$ cat src/rtl/mac_acc_pkg.sv
// Shared types and constants for the multiply-accumulate product accumulator.
package mac_acc_pkg;

   typedef enum logic {
      ACC  = 1'b0,
      HOLD = 1'b1
   } state_t;

   localparam int unsigned PROD_W   = 7;
   localparam int unsigned PROD_MAX = 105;

endpackage

$ cat src/rtl/mac_acc_counter.sv
// Frame counter: counts accepted products and flags the final product of a frame.
module mac_acc_counter
#(
   parameter int unsigned LEN = 8
) (
   input  logic clk,
   input  logic rst,
   input  logic inc,
   input  logic clear,
   output logic last
);
   import mac_acc_pkg::*;

   localparam logic [7:0] LAST_CNT = 8'(LEN - 1);

   logic [7:0] cnt;

   assign last = (cnt == LAST_CNT);

   always_ff @(posedge clk or posedge rst) begin
      if (rst) begin
         cnt <= '0;
      end else if (clear) begin
         cnt <= '0;
      end else if (inc) begin
         cnt <= last ? '0 : cnt + 8'd1;
      end
   end

endmodule

$ cat src/rtl/mac_product_accumulator.sv
// Sums LEN multiplier products per frame and presents the sum on a valid/ready port.
// Build option MAC_ACC_SAT_EN: saturate the accumulator on carry-out instead of wrapping.
module mac_product_accumulator
#(
   parameter int unsigned PROD_W = 7,
   parameter int unsigned ACC_W  = 10,
   parameter int unsigned LEN    = 8
) (
   input  logic              clk,
   input  logic              rst,
   input  logic              clr,
   input  logic              in_valid,
   output logic              in_ready,
   input  logic [PROD_W-1:0] prod,
   output logic              out_valid,
   input  logic              out_ready,
   output logic [ACC_W-1:0]  sum,
   output logic              ovf
);
   import mac_acc_pkg::state_t;
   import mac_acc_pkg::ACC;
   import mac_acc_pkg::HOLD;

   state_t           state, state_nxt;
   logic [ACC_W-1:0] acc, acc_nxt;
   logic             ovf_nxt;
   logic             accept;
   logic             last;
   logic [ACC_W:0]   add;

   // Handshake outputs depend on state only, so there is no input-to-output path.
   assign in_ready  = (state == ACC);
   assign out_valid = (state == HOLD);
   assign sum       = acc;
   assign accept    = in_valid & in_ready;
   assign add       = {1'b0, acc} + (ACC_W+1)'(prod);

   mac_acc_counter #(
      .LEN (LEN)
   ) u_counter (
      .clk   (clk),
      .rst   (rst),
      .inc   (accept),
      .clear (clr),
      .last  (last)
   );

   always_ff @(posedge clk or posedge rst) begin
      if (rst) begin
         state <= ACC;
         acc   <= '0;
         ovf   <= 1'b0;
      end else begin
         state <= state_nxt;
         acc   <= acc_nxt;
         ovf   <= ovf_nxt;
      end
   end

   always_comb begin
      state_nxt = state;
      acc_nxt   = acc;
      ovf_nxt   = ovf;
      if (clr) begin
         state_nxt = ACC;
         acc_nxt   = '0;
         ovf_nxt   = 1'b0;
      end else begin
         case (state)
            ACC: begin
               if (accept) begin
                  ovf_nxt = ovf | add[ACC_W];
`ifdef MAC_ACC_SAT_EN
                  acc_nxt = add[ACC_W] ? '1 : add[ACC_W-1:0];
`else
                  acc_nxt = add[ACC_W-1:0];
`endif
                  if (last) begin
                     state_nxt = HOLD;
                  end
               end
            end
            HOLD: begin
               if (out_ready) begin
                  state_nxt = ACC;
                  acc_nxt   = '0;
                  ovf_nxt   = 1'b0;
               end
            end
            default: state_nxt = ACC;
         endcase
      end
   end

endmodule

$ cat config.mk
export PLATFORM = ihp-sg13g2
export DESIGN_NAME = mac_product_accumulator
export DESIGN_NICKNAME = d
export VERILOG_FILES = /design/src/rtl/mac_acc_pkg.sv /design/src/rtl/mac_acc_counter.sv /design/src/rtl/mac_product_accumulator.sv
export SDC_FILE = /design/constraint.sdc
export NUM_CORES = 1
export LEC_CHECK = 0
export ABC_AREA = 1
export BUFFER_PORTS_ARGS = -buffer_cell sg13g2_buf_2
export CAP_MARGIN = 0
export CORE_AREA = 18 18 95 116
export DETAILED_ROUTE_END_ITERATION = 6
export DIE_AREA = 0 0 113 134
export GPL_TIMING_DRIVEN = 0
export SYNTH_ARGS = -nofsm -noshare
export SYNTH_HDL_FRONTEND = slang
export SYNTH_SLANG_ARGS = --single-unit
$ cat constraint.sdc
create_clock -name clk -period 1.6 [get_ports clk]
set_input_delay 0.32 -clock clk [delete_from_list [all_inputs] [get_ports clk]]
set_output_delay 0.32 -clock clk [all_outputs]
set_load 0.05 [all_outputs]
==> flow_metrics.tcl, run 1 <==
set metrics [dict create \
    ys_seq_area_share_pct 46.4 \
    drive_above_1_share_pct 19.3 \
    ant_nets 0 \
    wl_um 3770 \
    ios 25 \
    grt_pass1_wl_um 6270 \
    p_per_area_nw_per_um2 458 \
    synth_comb_area_leader "simple AND/OR/NAND/NOR gates" \
    synth_cells 158 \
    cts_tree "done" \
    via_per_inst 5.43 \
    crit_required_ps 1670 \
    status "completed" \
    rsz0062_at_grt "no" \
    antennaDiodeCount 0 \
    cts_setup_buffers 0 \
    h-tree-depth 2 \
    avgSynthCellArea_sq_um 13.4 \
    p_leak_nw 304 \
    nets 206 \
    maxCapViolCount 0 \
    fin_crit_sh_pct 77.2 \
    worst-r2r-cell-count 11 \
    yosys.area.top_type_share_pct 46.4 \
    path_max_fanout 4 \
    synth_ff_type "dfrbpq_1" \
    regToRegSetupSlack_ps 360 \
    insertion_delay_ps 190 \
    final_core_utilization_pct 33.8 \
    place_congestion 0.489 \
    grt_max_degree 9 \
    synth.distinct_cells 22 \
    worst_pin_slew_ps 245 \
    grt_pass1_vias 1082 \
    cts.sinks 20 \
    syn-cell-area_sq_um 2110 \
    fin_crit_ps 1240 \
    finalHoldViolations 0 \
    max_clock_freq_mhz 809 \
    slew_viol_final 0 \
    r2r_end "ovf$_DFFE_PP0P_" \
    wl_per_cell_um 19.6 \
    tapCellCount 0 \
    grt.total_usage_pct 3.84 \
    num_vias 1042 \
    drc 0 \
    crit_type "register to register" \
    row_count 25 \
    start_util_pct 29.3 \
    finalSetupTns_ps 0 \
    critical_path_arrival_ps 1310 \
    clk_path_buf_depth 2 \
    syn_nets 170 \
    die_width_um 113 \
    reg2reg_from "sum[1]$_DFFE_PP0P_" \
    relSlewSlack_pct 90.2 \
    cp-end-kind "register" \
    synthSimpleGateAreaFrac_pct 36.3 \
    io_buffer_count 24 \
    syn2layout_area_growth_pct 15.5 \
    drv_fanout 0 \
    ys_top_cells_by_area "dfrbpq_1 (46%), nand2_1 (14%), inv_1 (6.4%)" \
    cts_hold_buf 0 \
    whs_path_depth 2 \
    ir_worst_vdd_mv 4.47 \
    fin_worst_skew_ps 3.58 \
    cts-root-buf "buf_4" \
    clkSlewWorstSetupHoldPaths_ps 40 \
    grt_overflow 0 \
    synth_seq_cells 20 \
    cts_resized 0 \
    die_area_sq_um 15100 \
    grt_antenna_before_repair 0 \
    numCtsBuffers 5 \
    hold_class "register to register" \
    synthMuxAreaShare_pct 0 \
    synth_xor_area_share_pct 2.75 \
    start_kind "register" \
    coreArea_sq_um 7210 \
    hpwlAfterDp_um 3020 \
    yosys.area.top_type "dfrbpq_1" \
    die_h_um 134 \
    setup_viol 0 \
    drt_iter0_markers 41 \
    yosys_warnings 1 \
    hold_end "sum[0]$_DFFE_PP0P_" \
    hp-start "sum[0]$_DFFE_PP0P_" \
    synth-compound-area-share_pct 7.82 \
    firstDrtPassIters 3 \
]
==> cells in the mapped netlist, types with 2 or more instances <==
library cell	instances
nand2_1	42
inv_1	25
dfrbpq_1	20
nor2_1	11
nand3_1	9
o21ai_1	9
nand2b_1	7
nor3_1	7
a21oi_1	6
nand2_2	5
xor2_1	3
a221oi_1	2
nand4_1	2
nor2b_1	2
==> area by class of cell <==
| class | count | area [sq um] |
|---|---|---|
| Buffer | 1 | 7.26 |
| Clock buffer | 5 | 72.6 |
| Fill cell | 499 | 4770 |
| Inverter | 25 | 136 |
| Multi-Input combinational cell | 112 | 989 |
| Sequential cell | 20 | 980 |
| Timing Repair Buffer | 29 | 254 |
==> layout by cell type (no fill, tap or decap) <==
cell type / instances
a21oi_1: 6
nand2_2: 5
nand3b_1: 1
nor2_1: 11
or2_1: 1
xnor2_1: 1
a221oi_1: 2
o21ai_1: 9
buf_4: 5
nor3_1: 7
buf_1: 6
nand2b_2: 1
nor2b_1: 2
nand2b_1: 7
nand4_1: 2
nor3_2: 1
nand2_1: 42
nand3_1: 9
xor2_1: 3
nor2b_2: 1
inv_1: 25
and3_1: 1
buf_2: 24
dfrbpq_1: 20
==> kinds of logic after synthesis <==
family	after synthesis
xor gates and xnor gates	4
AOI/OAI and AO/OA	17
DFF	20
buffers and inverters	26
and+or+nand+nor	91
==> metrics by stage <==
stage	power, mW	hold slack [ps]	instances	area [sq um]	worst slack [ps]
2_1_floorplan	0.851	264	158	2110	256
3_3_place_gp	0.897	274	182	2330	251
3_5_place_dp	0.901	289	187	2370	230
4_1_cts	1.13	298	192	2440	350
5_1_grt	1.17	303	192	2440	209
6_report	1.12	296	192	2440	364
==> how the worst max path moves through the flow <==
stage / start / to / depth (start not counted)
finish: sum[1]$_DFFE_PP0P_ / ovf$_DFFE_PP0P_ / 11
global route: out_valid$_DFF_PP0_ / sum[8]$_DFFE_PP0P_ / 6
detailed placement: prod[1] / ovf$_DFFE_PP0P_ / 12
global placement: prod[1] / ovf$_DFFE_PP0P_ / 12
CTS: out_valid$_DFF_PP0_ / sum[8]$_DFFE_PP0P_ / 6
floorplan: out_valid$_DFF_PP0_ / sum[0]$_DFFE_PP0P_ / 7
==> power breakdown <==
group,switching (mW),internal (mW)
registers,0.0127,0.707
logic,0.112,0.0601
clock network,0.110,0.115
total,0.234,0.882
==> critical path, cell delays in order (launching register included) <==
cell      delay [ps]
dfrbpq_1         230
xor2_1           160
nand2_2          100
nand2_2           50
nand3_1           90
nand2_2           60
nand2_2           60
nand2_2           40
nand3_1          140
nor3_2            90
nor2b_1           60
nor2b_2           40
==> state kept, by name, summed over array words and instances, names as in the netlist <==
| register | count |
|---|---|
| sum | 10 |
| u_counter.cnt | 8 |
| out_valid | 1 |
| ovf | 1 |
==> metal layers <==
| metal | part of all wire (%) | track usage, % | routed length, um | up-vias |
|---|---|---|---|---|
| Metal1 | - | - | - | 587 |
| Metal2 | 52 | 8.97 | 1970 | 449 |
| Metal3 | 47 | 6.62 | 1780 | 6 |
| Metal4 | 0.42 | 0 | 16 | 0 |
| Metal5 | 0 | 0 | 0 | - |
Power figures use the tool's default switching activity.
==> run 2: changes to the inputs <==
==> constraint.sdc (replaced) <==
create_clock -name clk -period 1.1 [get_ports clk]
set_input_delay 0.22 -clock clk [delete_from_list [all_inputs] [get_ports clk]]
set_output_delay 0.22 -clock clk [all_outputs]
set_load 0.05 [all_outputs]
==> run 2 against run 1 <==
Net effect:
- the flow now finishes with violations (setup timing)
- design area grew 9.4%
- combinational power grew 70%
- clock-buffer cell count grew 3
- register-to-register slack lost 440 ps
- setup slack lost 440 ps
- critical path depth is the same
- hold slack lost 89 ps
- core utilization grew 3.2 points
- total power grew 54%
- critical path type unchanged
- largest power group unchanged
==> flow_metrics.tcl, run 2 (synthesis gave the netlist of run 1 again) <==
set metrics [dict create \
    status "complete, but fails checks" \
    violations "setup timing" \
    final_core_utilization_pct 37.0 \
    slew_viol_final 0 \
    layout_commonest_cell "nand2_1" \
    hpwlAfterDp_um 3030 \
    relSlewSlack_pct 90.9 \
    finalSetupTns_ps -251 \
    insertion_delay_ps 190 \
    cp-end-kind "register" \
    cts_tree "done" \
    dp_slack_ps -184 \
    fin_cells 217 \
    hold_end "out_valid$_DFF_PP0_" \
    worst_slack_ps -76.2 \
    grt_pass1_wl_um 6580 \
    p_per_area_nw_per_um2 643 \
    grt_max_degree 9 \
    cts-root-buf "buf_4" \
    ant_nets 0 \
    numCtsBuffers 5 \
    tapCellCount 0 \
    setup_viol 4 \
    r2r_end "sum[8]$_DFFE_PP0P_" \
    placed_area_sq_um 2380 \
    crit_required_ps 1180 \
    grt_overflow 0 \
    die_h_um 134 \
    ir_worst_vdd_mv 4.93 \
    via_per_inst 5.27 \
    antennaDiodeCount 0 \
    largest_reg_flops 10 \
    p_leak_nw 291 \
    design_area_sq_um 2670 \
    drc 0 \
    crit_type "register to register" \
    cts_hold_buf 0 \
    grt_pass1_vias 1149 \
    start_util_pct 29.3 \
    wl_per_cell_um 19.1 \
    place_congestion 0.488 \
    rsz0062_at_grt "yes" \
    worst-r2r-cell-count 11 \
    hold_class "input port to register" \
    mostFrequentLayoutCells "nand2_1 (39), buf_1 (28), buf_2 (27)" \
    clk_path_buf_depth 2 \
    fin_worst_skew_ps 3.14 \
    power.total_mw 1.72 \
    h-tree-depth 2 \
    start_kind "register" \
    drive_above_1_share_pct 25.3 \
    die_width_um 113 \
    worst_pin_slew_ps 227 \
    fin_crit_ps 1180 \
    io_buffer_count 24 \
    finalHoldViolations 0 \
    reg2reg_from "sum[1]$_DFFE_PP0P_" \
    cts.sinks 20 \
    coreArea_sq_um 7210 \
    row_count 25 \
    maxCapViolCount 0 \
    whs_path_depth 3 \
    die_area_sq_um 15100 \
    grt.total_usage_pct 4.06 \
    wl_um 4140 \
    fin_crit_sh_pct 107 \
    dpl.cell_count 187 \
    grt_antenna_before_repair 0 \
    whs_ps 206 \
    hp-start "in_valid" \
    drv_fanout 0 \
    drt_iter0_markers 57 \
    regToRegSetupSlack_ps -80 \
    critical_path_arrival_ps 1250 \
    syn2layout_area_growth_pct 26.3 \
    max_clock_freq_mhz 850 \
    fillCellCount 504 \
    firstDrtPassIters 4 \
    num_vias 1144 \
    clkSlewWorstSetupHoldPaths_ps 40 \
    path_max_fanout 4 \
    ios 25 \
    nets 228 \
]
-- run 2: cell types whose count changed in the layout (fill, tap and decap cells not counted), moves of 2 or more --
cell      before  now
buf_1          6   28
dfrbpq_1      20   14
dfrbpq_2       0    6
buf_2         24   27
inv_1         25   22
nand2_1       42   39
nand2_2        5    8
inv_2          0    2
-- run 2: repair_timing --
item                       CTS  global route
setup buffers               26            10
pin swaps                    4            10
setup endpoints to repair   11            14
resized for setup            2             9
-- run 2: area by class of cell --
type	count	area, sq um	area share, %
plain buffers	1	7.26	0.272
clock buffers	8	94.3	3.54
multi-input cells	112	1010	37.9
inverters	25	145	5.44
repair buffers	51	419	15.7
flip-flops and latches	20	991	37.1
-- run 2: worst max path at each step --
stage,depth (start not counted),slack [ps],start,endpoint
after floorplan,11,-60,sum[1]$_DFFE_PP0P_,ovf$_DFFE_PP0P_
after CTS,12,-60,sum[1]$_DFFE_PP0P_,sum[1]$_DFFE_PP0P_
after detailed placement,12,-180,prod[1],ovf$_DFFE_PP0P_
after global routing,11,-200,sum[1]$_DFFE_PP0P_,ovf$_DFFE_PP0P_
after global placement,12,-160,prod[1],ovf$_DFFE_PP0P_
final,11,-80,sum[1]$_DFFE_PP0P_,sum[8]$_DFFE_PP0P_
-- run 2: report_power, final --
group / switching, mW / internal, mW
Sequential: 0.0192 / 1.03
Combinational: 0.178 / 0.114
Clock: 0.172 / 0.198
Total: 0.369 / 1.35
-- run 2: worst max-delay path, cell delays in order (launching register included) --
cell and delay, ps:
dfrbpq_2 200, xor2_1 130, nand2_2 80, nand2_2 40
nand3_1 110, nand2_2 60, nand2_2 60, nand2_2 40
nand3_1 130, buf_1 100, nand3_1 40, o21ai_1 50
-- run 2: routing by layer --
| layer | vias up | wire length [um] | track usage, % |
|---|---|---|---|
| Metal5 | - | 0 | 0 |
| Metal4 | 0 | 72 | 0 |
| Metal3 | 18 | 1780 | 5.99 |
| Metal2 | 492 | 2290 | 10.8 |
| Metal1 | 634 | - | - |
==> run 3: changes to the inputs <==
--- a/config.mk
+++ b/config.mk
@@ -12,6 +12,7 @@
 export DETAILED_ROUTE_END_ITERATION = 6
 export DIE_AREA = 0 0 113 134
 export GPL_TIMING_DRIVEN = 0
+export SETUP_SLACK_MARGIN = 0.15
 export SYNTH_ARGS = -nofsm -noshare
 export SYNTH_HDL_FRONTEND = slang
 export SYNTH_SLANG_ARGS = --single-unit
==> constraint.sdc (replaced) <==
create_clock -name clk -period 1.3 [get_ports clk]
set_input_delay 0.26 -clock clk [delete_from_list [all_inputs] [get_ports clk]]
set_output_delay 0.26 -clock clk [all_outputs]
set_load 0.05 [all_outputs]
==> run 3 against run 2 <==
Net effect:
- the run still ends with setup timing unresolved
- maximum frequency shrank 11%
- sequential power down 15%
- first-iteration DRC count decreased by 19%
- cell count is 5.1% higher
- via count grew 5.9%
- total power decreased by 14%
- combinational power fell by 7.9%
- clock skew about the same
- critical path depth is 1 higher
- clock-buffer cell count stayed put
- die area is the same
- critical path type unchanged
- highest routed layer unchanged
==> flow_metrics.tcl, run 3 (synthesis gave the netlist of run 1 again) <==
set metrics [dict create \
    status "complete, but fails checks" \
    violations "setup timing" \
    place_congestion 0.483 \
    ant_nets 0 \
    path_max_fanout 4 \
    setup_viol 1 \
    hold_class "input port to register" \
    coreArea_sq_um 7210 \
    worst_slack_ps -23.5 \
    final_core_utilization_pct 38.0 \
    worst-r2r-cell-count 12 \
    tapCellCount 0 \
    routed.top_layer "Metal4" \
    wl_per_cell_um 19.6 \
    grt_overflow 0 \
    grt_pass1_wl_um 7400 \
    row_count 25 \
    via_per_inst 5.32 \
    cp_slowest_cell "dfrbpq_2" \
    fin_worst_skew_ps 3.07 \
    path_cells "xor2_1 > buf_1 > buf_1 > buf_1 > buf_1 > buf_2 > buf_2 > buf_1 > buf_1 > buf_1 > o21ai_1 > o21ai_1" \
    critical_path_arrival_ps 1380 \
    numCtsBuffers 5 \
    max_clock_freq_mhz 756 \
    grt_pass1_vias 1217 \
    finalSetupTns_ps -23.5 \
    mostFrequentLayoutCells "nand2_1 (42), buf_1 (35), buf_2 (31)" \
    hpwlAfterDp_um 3090 \
    grt_max_degree 9 \
    cts_tree "done" \
    grt_antenna_before_repair 0 \
    wl_metal3_um 1810 \
    crit_type "register to register" \
    ios 25 \
    wirelength_metal2_um 2460 \
    power.total_mw 1.47 \
    h-tree-depth 2 \
    metal4_length_um 217 \
    relSlewSlack_pct 90.4 \
    p_leak_nw 286 \
    clk_path_buf_depth 2 \
    wl_um 4480 \
    ir_worst_vdd_mv 6.25 \
    worst_pin_slew_ps 241 \
    drt_iter0_markers 46 \
    antennaDiodeCount 0 \
    whs_path_depth 3 \
    start_kind "register" \
    die_area_sq_um 15100 \
    clkSlewWorstSetupHoldPaths_ps 40 \
    firstDrtPassIters 4 \
    drv_fanout 0 \
    finalHoldViolations 0 \
    grt.total_usage_pct 4.47 \
    crit_path_max_incr_delay_ps 200 \
    die_h_um 134 \
    io_buffer_count 24 \
    start_util_pct 29.3 \
    syn2layout_area_growth_pct 29.7 \
    cts.sinks 20 \
    insertion_delay_ps 190 \
    slew_viol_final 0 \
    rsz0062_at_grt "yes" \
    largest_reg_flops 10 \
    drive_above_1_share_pct 24.1 \
    drc 0 \
    fin_crit_sh_pct 102 \
    cp-end-kind "register" \
    cts-root-buf "buf_4" \
    nets 239 \
    cts_hold_buf 0 \
    maxCapViolCount 0 \
    layout_commonest_cell "nand2_1" \
    num_vias 1212 \
    fin_crit_ps 1320 \
    crit_required_ps 1350 \
    die_width_um 113 \
    p_per_area_nw_per_um2 537 \
    cp_common_cell "buf_1" \
]
==> run 3: area by class of cell <==
type	instances	area, sq um
multi-input combinational	112	996
timing repair buffer	62	506
buffer	1	7.26
fill	495	4470
sequential	20	991
inverter	25	145
clock buffer	8	94.3
==> run 3: worst max-delay path, delay by kind of cell, from the launching register on <==
family | cells | cell delay (ps)
xor gates and xnor gates | 1 | 120
AOI/OAI and AO/OA | 2 | 240
DFF | 1 | 200
buffers and inverters | 9 | 620
==> run 3: path summary, 6_finish.rpt <==
path                                         startpoint                            to  slack, ps
min reg2reg                u_counter.cnt[4]$_DFFE_PP0P_  u_counter.cnt[4]$_DFFE_PP0P_        290
max in group asynchronous                           rst  u_counter.cnt[4]$_DFFE_PP0P_        520
max                                  sum[1]$_DFFE_PP0P_            sum[1]$_DFFE_PP0P_        -20
min in group asynchronous                           rst            sum[3]$_DFFE_PP0P_        470
max reg2reg                          sum[1]$_DFFE_PP0P_            sum[1]$_DFFE_PP0P_        -20
min                                            in_valid           out_valid$_DFF_PP0_        250
==> run 3: per-layer routing <==
metal / global-route usage, % / vias to the layer above
Metal1: - / 653
Metal2: 11.8 / 528
Metal3: 6.50 / 31
Metal4: 0.252 / 0
Metal5: 0 / -
==> run 3: repair_timing <==
| action | 4_1_cts | 5_1_grt |
|---|---|---|
| setup buffers | 27 | 6 |
| endpoints found under the setup margin | 11 | 12 |
| pin swaps | 5 | 6 |
| cloned | 0 | 0 |
| gates resized for setup | 2 | 9 |
==> run 3: metrics by stage <==
stage / instances / hold slack [ps] / setup WS (ps) / instance area, sq um
2_1_floorplan: 158 / 264 / 136 / 2130
3_3_place_gp: 182 / 276 / 0.508 / 2350
3_5_place_dp: 187 / 280 / -17.9 / 2380
4_1_cts: 222 / 248 / 91.4 / 2680
5_1_grt: 228 / 252 / -102 / 2740
6_report: 228 / 253 / -23.5 / 2740
==> run 3: where the power goes <==
part / total, mW / switching, mW / internal (mW)
Sequential: 0.891 / 0.0160 / 0.875
Combinational: 0.269 / 0.160 / 0.109
Clock: 0.311 / 0.144 / 0.167
Total: 1.47 / 0.320 / 1.15
